## config.mk

```make
export PLATFORM = asap7
export DESIGN_NAME = uart_rx
export DESIGN_NICKNAME = d
export VERILOG_FILES = /design/src/rtl/uart_rx.sv
export SDC_FILE = /design/constraint.sdc
export NUM_CORES = 1
export LEC_CHECK = 0
export BUFFER_PORTS_ARGS = -buffer_cell BUFx2_ASAP7_75t_R
export CELL_PAD_IN_SITES_DETAIL_PLACEMENT = 0
export CELL_PAD_IN_SITES_GLOBAL_PLACEMENT = 1
export CORE_ASPECT_RATIO = 1.25
export CORE_UTILIZATION = 30
export CORNER = TC
export CTS_BUF_LIST = BUFx2_ASAP7_75t_R BUFx4_ASAP7_75t_R BUFx8_ASAP7_75t_R
export DETAILED_ROUTE_END_ITERATION = 16
export HOLD_SLACK_MARGIN = 3.0
export PLACE_DENSITY_LB_ADDON = 0.1
export SYNTH_ARGS = -nofsm -noshare
export SYNTH_HDL_FRONTEND = slang
export SYNTH_SLANG_ARGS = --single-unit
```

## constraint.sdc

```tcl
# times in ps, capacitances in fF
create_clock -name clk -period 430 [get_ports clk]
set_clock_uncertainty 10 [all_clocks]
set_input_delay 86 -clock clk [delete_from_list [all_inputs] [get_ports clk]]
set_output_delay 86 -clock clk [all_outputs]
set_load 1 [all_outputs]
```

## src/rtl/uart_rx.sv

```systemverilog
`default_nettype none
// ============================================================================
//  Module      : uart_rx
//  Description : UART receiver. rx is double-flopped into the clk domain.
//                A falling edge of the synchronised line starts a frame.
//                Each bit is sampled once, near the middle of its bit period:
//                start bit, data_width data bits LSB first, an optional
//                even-parity bit, then the stop bit. The block returns to
//                idle right after the stop sample, so back-to-back frames
//                need no idle gap.
//  Optional    : define UART_RX_PARITY_EN to add the parity bit, the PARITY
//                state and the parity_err port.
//  Parameters  : data_width   - data bits per frame (5..9)
//                clks_per_bit - clk cycles per bit period (even, >= 4)
//  Ports       : clk        - clock, rising edge
//                rst        - synchronous active-high reset
//                rx_en      - enables start-bit detection only
//                rx         - asynchronous serial input, idle high
//                data       - last received word, held until the next done
//                done       - one-cycle pulse at the stop-bit sample
//                busy       - high while a frame is in progress
//                frame_err  - stop bit of the last frame was sampled low
//                parity_err - parity of the last frame was wrong (option)
//  Revision    : 1.0 - initial release
// ============================================================================
module uart_rx #(
  parameter int data_width   = 8,
  parameter int clks_per_bit = 16
) (
  input  logic                  clk,
  input  logic                  rst,
  input  logic                  rx_en,
  input  logic                  rx,
  output logic [data_width-1:0] data,
  output logic                  done,
  output logic                  busy,
`ifdef UART_RX_PARITY_EN
  output logic                  parity_err,
`endif
  output logic                  frame_err
);

  localparam int CNT_W = (clks_per_bit > 2) ? $clog2(clks_per_bit) : 1;
  localparam int IDX_W = (data_width > 2) ? $clog2(data_width) : 1;

  localparam logic [CNT_W-1:0] c_cnt_half = CNT_W'(clks_per_bit / 2 - 1);
  localparam logic [CNT_W-1:0] c_cnt_last = CNT_W'(clks_per_bit - 1);
  localparam logic [IDX_W-1:0] c_idx_last = IDX_W'(data_width - 1);

  typedef enum logic [2:0] {
    S_IDLE   = 3'd0,
    S_START  = 3'd1,
    S_DATA   = 3'd2,
`ifdef UART_RX_PARITY_EN
    S_PARITY = 3'd4,
`endif
    S_STOP   = 3'd3
  } state_t;

  // Synchroniser and edge-detect history; all reset to the idle (high) level
  // so that a reset never manufactures a falling edge.
  logic r_sync1;
  logic r_sync2;
  logic r_rx_prev;
  logic w_rx_s;

  assign w_rx_s = r_sync2;

  always_ff @(posedge clk) begin
    if (rst) begin
      r_sync1   <= 1'b1;
      r_sync2   <= 1'b1;
      r_rx_prev <= 1'b1;
    end else begin
      r_sync1   <= rx;
      r_sync2   <= r_sync1;
      r_rx_prev <= w_rx_s;
    end
  end

  state_t                r_state;
  logic [CNT_W-1:0]      r_cnt;
  logic [IDX_W-1:0]      r_idx;
  logic [data_width-1:0] r_shift;
  logic [data_width-1:0] r_data;
  logic                  r_done;
  logic                  r_busy;
  logic                  r_frame_err;
`ifdef UART_RX_PARITY_EN
  logic                  r_par_bit;
  logic                  r_parity_err;
`endif

  always_ff @(posedge clk) begin
    if (rst) begin
      r_state      <= S_IDLE;
      r_cnt        <= '0;
      r_idx        <= '0;
      r_shift      <= '0;
      r_data       <= '0;
      r_done       <= 1'b0;
      r_busy       <= 1'b0;
      r_frame_err  <= 1'b0;
`ifdef UART_RX_PARITY_EN
      r_par_bit    <= 1'b0;
      r_parity_err <= 1'b0;
`endif
    end else begin
      r_done <= 1'b0;
      case (r_state)
        S_IDLE: begin
          // Requires a real high-to-low transition, so a line stuck low
          // after a framing error cannot retrigger reception.
          if (rx_en && r_rx_prev && !w_rx_s) begin
            r_state <= S_START;
            r_cnt   <= '0;
            r_busy  <= 1'b1;
          end
        end

        S_START: begin
          if (r_cnt == c_cnt_half) begin
            r_cnt <= '0;
            if (w_rx_s) begin
              // Line is high again at mid start bit: a glitch, not a frame.
              r_state <= S_IDLE;
              r_busy  <= 1'b0;
            end else begin
              r_state <= S_DATA;
              r_idx   <= '0;
            end
          end else begin
            r_cnt <= r_cnt + 1'b1;
          end
        end

        S_DATA: begin
          if (r_cnt == c_cnt_last) begin
            r_cnt   <= '0;
            r_shift <= {w_rx_s, r_shift[data_width-1:1]};
            if (r_idx == c_idx_last) begin
              r_idx   <= '0;
`ifdef UART_RX_PARITY_EN
              r_state <= S_PARITY;
`else
              r_state <= S_STOP;
`endif
            end else begin
              r_idx <= r_idx + 1'b1;
            end
          end else begin
            r_cnt <= r_cnt + 1'b1;
          end
        end

`ifdef UART_RX_PARITY_EN
        S_PARITY: begin
          if (r_cnt == c_cnt_last) begin
            r_cnt     <= '0;
            r_par_bit <= w_rx_s;
            r_state   <= S_STOP;
          end else begin
            r_cnt <= r_cnt + 1'b1;
          end
        end
`endif

        S_STOP: begin
          // Results are published at the stop sample and the FSM goes idle
          // immediately; the rest of the stop bit overlaps idle time.
          if (r_cnt == c_cnt_last) begin
            r_cnt        <= '0;
            r_state      <= S_IDLE;
            r_busy       <= 1'b0;
            r_done       <= 1'b1;
            r_data       <= r_shift;
            r_frame_err  <= ~w_rx_s;
`ifdef UART_RX_PARITY_EN
            r_parity_err <= (^r_shift) ^ r_par_bit;
`endif
          end else begin
            r_cnt <= r_cnt + 1'b1;
          end
        end

        default: begin
          r_state <= S_IDLE;
          r_cnt   <= '0;
          r_busy  <= 1'b0;
        end
      endcase
    end
  end

  assign data       = r_data;
  assign done       = r_done;
  assign busy       = r_busy;
  assign frame_err  = r_frame_err;
`ifdef UART_RX_PARITY_EN
  assign parity_err = r_parity_err;
`endif

endmodule
`default_nettype wire

```

After elaboration in Yosys (flattened, before gate mapping)
Cells that the tools add are included.

Word-level logic and storage cells: 63. Output and inout bits: 11. Memory bits (writable): 0. Bits in read-only memories: 0. Bits in latches: 0. Memories: 0. Bits in registers: 32.

Magnitude comparators: 0. $mul: 0. $add $sub $neg: 2. Bitwise gates (word level): 3. Shift-type cells: 0. Equal/unequal tests: 13. Multiplexer cells: 22. Divide/modulo/power cells: 0. Reduce and logical (&&, ||, !) cells: 12.

Operators with widths (count): 2-to-1 mux 3 bit (9); != test 2 bit (second input constant) (7); 2-to-1 mux 4 bit (3); case mux 3 bit (4 select lines) (1); case mux 4 bit (3 select lines) (1); AND reduction 5 bit (2); == test 3 x 2 -> 1 bit (second input constant) (2); case mux 3 bit (2 select lines) (1); 2-to-1 mux 1 bit (5); adder 4 x 1 -> 4 bit (second input constant) (1); == test 4 x 3 -> 1 bit (second input constant) (1); == test 4 bit (second input constant) (1); case mux 1 bit (4 select lines) (1); AND reduction 2 bit (2); AND reduction 4 bit (1); OR reduction 2 bit (2); adder 3 x 1 -> 3 bit (second input constant) (1); == test 3 x 1 -> 1 bit (second input constant) (1); == test 3 bit (second input constant) (1); zero test 3 bit (1); NOT 1 bit (3); logical AND 1 bit (2); 2-to-1 mux 2 bit (1); nonzero test 2 bit (1); zero test 1 bit (1).

Logic depth before layout (Yosys ltp)
Gate-level depths: netlist (run 1).

Depth in word-level cells: 4. Gate-level depth with buffers: 6. Gate-level depth less buffers: 5.

Worst setup path after synthesis (run 1)
No wires, ideal clock.

Path type: reg2reg. Start: register r_cnt[0]. End: register r_idx[0]. Buffers on the path: 1. Data arrival time: 216.9 ps. Cell stages (with the launch flop): 6. Path slack: 182.9 ps. Required time: 399.8 ps. Cells stage by stage: DFFHQNx1 OR4x1 OR3x1 BUFx3 NAND2x1 OA211x2.

Cells in the longest elaborated chain, start to end: 3. Elaborated cells on any way between the ends: 5.

Ends and longest elaborated chain: start, declared (RTL line 82) `logic [CNT_W-1:0] r_cnt;`; start signal, assigned (RTL line 133) `r_cnt <= r_cnt + 1'b1;`; start signal, assigned (RTL line 152) `r_cnt <= r_cnt + 1'b1;`; start signal, assigned (RTL line 182) `r_cnt <= r_cnt + 1'b1;`; == test 4 bit / == test 4 x 3 -> 1 bit (equally long branches) (RTL line 138, 122); != test 2 bit (no line); AND reduction 4 bit (no line) (*); end signal, assigned (RTL line 149) `r_idx <= r_idx + 1'b1;`; end, declared (RTL line 83) `logic [IDX_W-1:0] r_idx;`.

Every way passes the cells marked *; elsewhere a longest branch is shown, timed or not. A chain may end at the register's enable or synchronous reset.

Worst setup path after layout (run 1)
Start: register r_state[1]. End: register r_shift[7].

Cells in the longest elaborated chain, start to end: 2.

Ends and longest elaborated chain: start, declared (RTL line 81) `state_t r_state;`; start signal, assigned (RTL line 96) `r_state <= S_IDLE;`; start signal, assigned (RTL line 115) `r_state <= S_START;`; start signal, assigned (RTL line 126) `r_state <= S_IDLE;`; == test 3 x 2 -> 1 bit (RTL line 110) `case (r_state)`; AND reduction 2 bit (no line); end signal, assigned (RTL line 140) `r_shift <= {w_rx_s, r_shift[data_width-1:1]};`; end, declared (RTL line 84) `logic [data_width-1:0] r_shift;`.

Every way passes these cells.

==> flow_summary.ini, run 1 <==
[placement]
dpl.cell_count = 222
dp_hpwl_um = 239
place.port_buffers = 14
place.gp.congestion = 0.487

[yosys]
yosysMostFrequentCell = DFFHQNx1
synth_xor_area_frac = 0.00802
ys_seq_area_frac = 0.452
syn_avg_cell_area_um2 = 0.133
syn_area_um2 = 20.0
synth_compound_area_frac = 0.214
yosys.area.top_type_share = 0.452
yosys.area_share.simple = 0.228
syn_inst = 150
synth_nets = 154
yosys-top-cells-count = 31 x DFFHQNx1, 23 x NAND2x1, 21 x INVx1
synthAdderAreaFrac = 0
ys_seq_elements = 31
synth-main-ff-cell = DFFHQNx1
synthArstFlopShare = 0
synth_cell_types = 26
synth_comb_area_leader = simple AND/OR/NAND/NOR gates
ys_warn_count = 1
yosys-top-cells-area = DFFHQNx1 45%, OA211x2 11%, NAND2x1 10%, INVx1 4.6%, OR3x1 3.5%
yosys.area.top_type = DFFHQNx1

[clock_tree]
htree_levels = 2
clock_latency_ps = 50
holdBufCountCts = 0
postCtsSetupRepairBufs = 0
clk_pin_slew_ps = 28
cts_resized = 0
clock_path_buffers = 2
clock-root-buffer = BUFx2
cts_buffers = 5
cts.sinks = 31
cts_tree = done

[timing]
setup_viol = 0
maxSlewHeadroom = 0.571
min_period_over_period = 0.632
rsz0062_at_grt = false
whs_ps = 35.9
fmax_mhz = 3680
worstMarginPinSlew_ps = 137
finalSetupTns_ps = 0
finalCriticalPeriod_ps = 272
finalMaxSlewViolations = 0
final_hold_viol_count = 0

[global_route]
grtUsageTotal = 0.0418
grt_pass1_wl_um = 531
grt_start_max_net_pins = 24
grt_pass1_vias = 1123
overflow = 0

[die]
fp-row-count = 33
chipWidth_um = 9.30
start_util = 0.310
core-area_um2 = 64.5
dieArea_um2 = 104
pin_count = 15
die_y_um = 11.1

[hold_path]
hold_path_class = flop to flop

[route]
wl_per_cell_um = 1.41
drc_errors = 0
first_pass_iters = 2
vias_per_cell = 5.32
ant_nets = 0
drtIter0Drc = 21
num_vias = 1224
wirelength_um = 325

[power_and_ir_drop]
p_leak_nw = 20.4
internal_power_mw = 0.153
max-vdd-ir-drop_v = 0.00208
sw_frac_of_total = 0.312
combPwrFrac = 0.262
p_switching_mw = 0.0694
sequentialPowerShare = 0.479
power.density_nw_per_um2 = 9760
p_clk_frac = 0.260

[setup_path]
crit_chain = INVx1 > AND2x2 > AND2x2 > NAND2x1 > OA211x2
worstPathRequired_ps = 458
crit_path_end_kind = flop
start_kind = flop
arrival_ps = 300
worst-path-buf-inv = 1
crit_slowest_cell = DFFHQNx1
cp_max_fo = 11
crit_top_cell = AND2x2
path_delay_family = flip-flops
critPathKind = flop to flop
cpPeakStageDelay_ps = 93

[outcome]
status = finished, final reports clean

[cells_and_area]
n_antenna_cell = 0
drive_above_1_share = 0.348
nets = 167
instances_no_fill = 230
area_growth_pct = 14.1

[run]
cap_violations = 0
==> cell type report <==
class                   instances  area [um^2]
clock buffers                   8        0.787
well taps                      66         1.92
inverters                      23         1.04
flip-flops and latches         31         9.04
fillers                       309         41.7
repair buffers                 14         1.02
multi-input cells              88         9.01
==> sequential cells by signal (all words and copies together), names as in the netlist <==
| register | cells |
|---|---|
| r_rx_prev | 1 |
| r_sync1 | 1 |
| busy | 1 |
| r_idx | 3 |
| r_sync2 | 1 |
| frame_err | 1 |
| r_state | 2 |
| r_cnt | 4 |
| r_shift | 8 |
| data | 8 |
| done | 1 |
==> cell families (layout without fill, tap and decap cells) <==
group                     count (synthesis)  count (layout)
buffers and inverters                    31              45
xor gates and xnor gates                  1               1
and+or+nand+nor                          50              50
DFF                                      31              31
AOI/OAI and AO/OA                        37              37
==> routing by layer <==
layer	vias to the layer above	global-route usage	wire, um	share of wire
M7	-	0	0	0
M6	0	0	0	0
M5	0	0.0192	10	0.031
M4	13	0.0189	19	0.058
M3	42	0.0801	166	0.51
M2	645	0.0870	129	0.40
M1	524	-	-	-
==> path summary, 6_finish.rpt <==
kind	slack (ps)	endpoint	start	cells after the start
worst max register to register	158	r_shift[7]	r_state[1]	5
worst min register to register	36	r_sync2	r_sync1	1
worst max-delay path	158	r_shift[7]	r_state[1]	5
worst min-delay path	36	r_sync2	r_sync1	1
==> per-stage QoR <==
step	power, mW	area (um^2)	util	worst slack [ps]
5_1_grt	0.231	22.8	0.354	145
6_report	0.223	22.8	0.354	158
3_5_place_dp	0.169	22.0	0.342	157
2_1_floorplan	0.166	20.0	-	183
3_3_place_gp	0.170	22.0	0.342	158
4_1_cts	0.224	22.8	0.354	157
==> placed cells by master, fill, tap and decap left out, drive strengths merged <==
cell type  synthesis  routed
AOI221             1       1
OA211             19      19
XOR2               1       1
AO21               3       3
BUF                8      22
NAND2             23      23
INV               23      23
AND3               4       4
AOI21              3       3
OR4                3       3
OR2                1       1
OAI21              5       5
AND2               4       4
NOR2               6       6
OR5                1       1
OR3                8       8
DFFHQN            31      31
OA22               1       1
OA21               5       5
==> worst register-to-register path: stages (launching register included) <==
cell      delay (ps)
DFFHQNx1          93
INVx1             40
AND2x2            38
AND2x2            35
NAND2x1           15
OA211x2           29
==> power by group through the flow <==
stage          clock, mW  combinational [mW]  sequential [mW]
3_3_place_gp           0              0.0590            0.111
6_report          0.0578              0.0582            0.107
3_5_place_dp           0              0.0587            0.111
4_1_cts           0.0589              0.0588            0.107
2_1_floorplan          0              0.0619            0.104
5_1_grt           0.0615              0.0622            0.108
(Power assumes the default switching activity.)
==> run 2, diff against run 1 <==
==> constraint.sdc (replaced) <==
# times in ps, capacitances in fF
create_clock -name clk -period 280 [get_ports clk]
set_clock_uncertainty 10 [all_clocks]
set_input_delay 56 -clock clk [delete_from_list [all_inputs] [get_ports clk]]
set_output_delay 56 -clock clk [all_outputs]
set_load 1 [all_outputs]
==> flow_summary.ini, run 2 (same netlist as run 1, synthesis figures left out) <==
[power_and_ir_drop]
total_power_mw = 0.342
p_leak_nw = 21.3
power.density_nw_per_um2 = 14600
max-vdd-ir-drop_v = 0.00346

[route]
vias_per_cell = 5.41
drc_errors = 0
wl_m4_um = 19
num_vias = 1288
first_pass_iters = 4
wirelength_um = 349
wl_m3_um = 181
wl_per_cell_um = 1.47
ant_nets = 0
drt-m2-wl_um = 136
drtIter0Drc = 23
highest_layer = M5

[clock_tree]
holdBufCountCts = 0
clock_latency_ps = 51
htree_levels = 2
postCtsSetupRepairBufs = 0
cts_resized = 0
cts_tree = done
clock-root-buffer = BUFx2
cts_buffers = 5
clk_pin_slew_ps = 31
cts.sinks = 31
clock_path_buffers = 2

[placement]
dp_hpwl_um = 261
place.gp.congestion = 0.495
dpl_cell_area_um2 = 22.7
place.port_buffers = 14

[die]
dieArea_um2 = 104
core-area_um2 = 64.5
die_y_um = 11.1
pin_count = 15
fp-row-count = 33
chipWidth_um = 9.30
start_util = 0.310

[setup_path]
start_kind = flop
cp_max_fo = 9
reg2regPathDepth = 4
startpoint = r_cnt[1]
arrival_ps = 288
critPathKind = flop to flop
r2r_start = r_cnt[1]
worstPathRequired_ps = 309
ff2ff_setup_slack_ps = 21
worstReg2RegEnd = data[5]
crit_path_end_kind = flop

[cells_and_area]
nets = 175
drive_above_1_share = 0.378
area_growth_pct = 17.0
n_antenna_cell = 0
final_common_cell = DFFHQNx1
postLayoutCoreUtil = 0.363
fin_area_um2 = 23.4
final_cell_mix = 31 x DFFHQNx1, 23 x NAND2x1, 21 x INVx1, 19 x OA211x2, 19 x BUFx2

[timing]
setup_viol = 0
worstMarginPinSlew_ps = 77.5
finalSetupTns_ps = 0
whs_ps = 12.9
finalCriticalPeriod_ps = 259
min_period_over_period = 0.926
finalMaxSlewViolations = 0
rsz0062_at_grt = false
maxSlewHeadroom = 0.758
fmax_mhz = 3860
final_hold_viol_count = 0

[global_route]
grtUsageTotal = 0.0453
overflow = 0
grt_start_max_net_pins = 15
grt_pass1_vias = 1302
grt_pass1_wl_um = 584

[run]
cap_violations = 0

[hold_path]
min_to = r_sync1
hold_depth = 2
min-delay-start = rx
hold_path_class = input pin to flop

[outcome]
status = finished, final reports clean
## run 2: changes by cell type in the layout (fill, tap and decap cells not counted)
cell   delta
BUFx3     +8
BUFx2     -1
BUFx8     -1
INVx2     +1
INVx3     +1
## run 2: routing by layer
layer,vias to the layer above,GRT usage
M1,540,-
M2,684,0.0831
M3,51,0.0976
M4,13,0.0181
M5,0,0.0213
M6,0,0
M7,-,0
## run 2: worst max path at each step
stage	to	slack, ps	depth (start not counted)
floorplan	r_idx[0]	33	5
CTS	data[7]	20	4
global placement	frame_err	22	4
global route	data[5]	8	4
finish	data[5]	21	4
detailed placement	data[5]	21	4
## run 2: critical path: stages, from the launching register on
cell	delay, ps
DFFHQNx1	70
OR4x1	56
OR3x1	60
NAND2x1	20
OA211x2	28
## run 2: report_power, final
part	total (mW)	switching, mW	internal, mW
Sequential	0.153	0.00677	0.146
Combinational	0.110	0.0590	0.0506
Clock	0.0789	0.0465	0.0324
Total	0.342	0.112	0.229
## run 2: final cells by class
| class | count | area, um^2 |
|---|---|---|
| Sequential cell | 31 | 9.04 |
| Clock inverter | 2 | 0.131 |
| Fill cell | 348 | 41.1 |
| Clock buffer | 6 | 0.539 |
| Tap cell | 66 | 1.92 |
| Timing Repair Buffer | 22 | 1.72 |
| Inverter | 23 | 1.04 |
| Multi-Input combinational cell | 88 | 9.01 |
## run 2: stage by stage
stage | instances | setup slack [ps]
after floorplan | 150 | 32.9
after CTS | 238 | 19.6
after global routing | 238 | 8.30
after detailed placement | 230 | 21.5
after global placement | 230 | 22.2
final | 238 | 20.6
==> run 3, diff against run 2 <==
--- a/config.mk
+++ b/config.mk
@@ -5,6 +5,7 @@
 export SDC_FILE = /design/constraint.sdc
 export NUM_CORES = 1
 export LEC_CHECK = 0
+export ABC_AREA = 1
 export BUFFER_PORTS_ARGS = -buffer_cell BUFx2_ASAP7_75t_R
 export CELL_PAD_IN_SITES_DETAIL_PLACEMENT = 0
 export CELL_PAD_IN_SITES_GLOBAL_PLACEMENT = 1
==> flow_summary.ini, run 3 <==
[hold_path]
hold_path_class = input pin to flop

[route]
wl_per_cell_um = 1.43
vias_per_cell = 5.16
drc_errors = 0
wirelength_um = 382
first_pass_iters = 3
drtIter0Drc = 8
ant_nets = 0
num_vias = 1379

[setup_path]
worstPathRequired_ps = 307
path_delay_family = flip-flops
worstReg2RegEnd = data[2]
r2r_start = r_state[1]
cp_max_fo = 11
cp_num_cells = 6
critPathKind = flop to flop
worst-path-buf-inv = 3
crit_chain = INVx2 > NAND2x1 > INVx4 > NAND2x2 > INVx2 > AOI21x1
start_kind = flop
arrival_ps = 290
startpoint = r_state[1]
cpPeakStageDelay_ps = 89
reg2regPathDepth = 6
crit_slowest_cell = DFFHQNx1
crit_path_end_kind = flop
crit_end = data[2]
ff2ff_setup_slack_ps = 18
crit_top_cell = INVx2

[clock_tree]
cts_buffers = 5
cts_tree = done
cts.sinks = 31
htree_levels = 2
postCtsSetupRepairBufs = 0
holdBufCountCts = 0
cts_resized = 0
clock_path_buffers = 2
clock_latency_ps = 52
clk_pin_slew_ps = 31
clock-root-buffer = BUFx2

[timing]
setup_viol = 0
maxSlewHeadroom = 0.658
timing.final.ws_setup_ps = 17.5
min_period_over_period = 0.937
whs_ps = 12.1
finalSetupTns_ps = 0
fmax_mhz = 3810
finalMaxSlewViolations = 0
worstMarginPinSlew_ps = 110
finalCriticalPeriod_ps = 262
rsz0062_at_grt = false
final_hold_viol_count = 0

[placement]
dpl.cell_count = 259
dp_hpwl_um = 306
place.port_buffers = 14
dpl_cell_area_um2 = 25.3
place.gp.congestion = 0.528
dp_worst_setup_slack_ps = 16.6

[die]
chipWidth_um = 9.79
fp-row-count = 35
start_util = 0.312
pin_count = 15
dieArea_um2 = 115
die_y_um = 11.7
core-area_um2 = 73.0

[power_and_ir_drop]
combPwrFrac = 0.321
p_leak_nw = 22.3
sequentialPowerShare = 0.452
total_power_mw = 0.353
power.density_nw_per_um2 = 13600
p_switching_mw = 0.134
internal_power_mw = 0.219
max-vdd-ir-drop_v = 0.00256
p_clk_frac = 0.227
sw_frac_of_total = 0.380

[cells_and_area]
fill_cells = 359
instances_no_fill = 267
area_growth_pct = 14.4
fin_area_um2 = 26.0
final_cell_mix = 31 x DFFHQNx1, 28 x INVx1, 21 x AOI21x1, 21 x NAND2x1, 19 x BUFx2
postLayoutCoreUtil = 0.356
n_antenna_cell = 0
final_common_cell = DFFHQNx1
nets = 200
drive_above_1_share = 0.289

[yosys]
synth_nets = 183
ys_warn_count = 1
yosys.area.top_type = DFFHQNx1
syn_area_um2 = 22.7
yosys-top-cells-area = DFFHQNx1 40%, AOI21x1 11%, NAND2x1 8.1%, OA21x2 7.2%, INVx1 5.4%
yosys.area.top_type_share = 0.397
syn_avg_cell_area_um2 = 0.127
syn_inst = 179
synthArstFlopShare = 0
yosys-top-cells-count = 31 x DFFHQNx1, 28 x INVx1, 21 x AOI21x1, 21 x NAND2x1, 16 x OA21x2
synth-main-ff-cell = DFFHQNx1
ys_seq_area_frac = 0.397
yosysMostFrequentCell = DFFHQNx1
synth_cell_types = 23
ys_seq_elements = 31

[outcome]
status = finished, final reports clean

[global_route]
grt_pass1_wl_um = 646
grt_start_max_net_pins = 19
grtUsageTotal = 0.0447
grt_pass1_vias = 1391
overflow = 0

[run]
cap_violations = 0
## run 3: cell count changes after synthesis, moves of 5 or more
cell | previous run | this run
AOI21x1 | 3 | 21
OR3x1 | 8 | 1
AO21x1 | 2 | 13
NOR2x1 | 6 | 11
OA21x2 | 5 | 16
INVx1 | 21 | 28
OA211x2 | 19 | 1
## run 3: power groups by stage
stage               logic [mW]  clock network (mW)  registers (mW)
finish                   0.113              0.0801           0.160
global route             0.120              0.0861           0.160
CTS                      0.115              0.0818           0.160
detailed placement       0.115                   0           0.166
global placement         0.114                   0           0.166
floorplan                0.107                   0           0.160
## run 3: per-layer routing
metal / vias to the layer above / share of wire / track usage / wire length (um)
M7: - / 0 / 0 / 0
M5: 0 / 0.034 / 0.0173 / 13
M3: 37 / 0.53 / 0.0974 / 201
M2: 733 / 0.39 / 0.0864 / 149
M4: 11 / 0.045 / 0.0151 / 17
M1: 598 / - / - / -
M6: 0 / 0 / 0 / 0
## run 3: cells by family (layout without fill, tap and decap cells)
| kind of cell | count (synthesis) | after routing | synth area share |
|---|---|---|---|
| buffers and inverters | 41 | 59 | 0.104 |
| flip-flops | 31 | 31 | 0.397 |
| AND/OR/NAND/NOR | 47 | 47 | 0.215 |
| AO/OA/AOI/OAI | 60 | 60 | 0.283 |
## run 3: how the worst min path moves through the flow
stage / endpoint / depth (start not counted) / start
after floorplan: r_sync2 / 1 / r_sync1
after global placement: r_sync2 / 1 / r_sync1
after detailed placement: r_sync2 / 1 / r_sync1
after CTS: r_sync1 / 2 / rx
after global routing: r_sync1 / 2 / rx
final: r_sync1 / 2 / rx
## run 3: layout make-up
cell class	count	area [um^2]	area share
clock inverter	2	0.131	0.00504
sequential	31	9.04	0.348
clock buffer	6	0.539	0.0207
multi-input combinational	107	11.3	0.436
inverter	34	1.65	0.0633
tap	70	2.04	0.0785
timing repair buffer	17	1.28	0.0493
## run 3: worst register-to-register path: stages, from the launching register on
cell and delay, ps:
DFFHQNx1 89, INVx2 25, NAND2x1 31, INVx4 13
NAND2x2 28, INVx2 34, AOI21x1 20
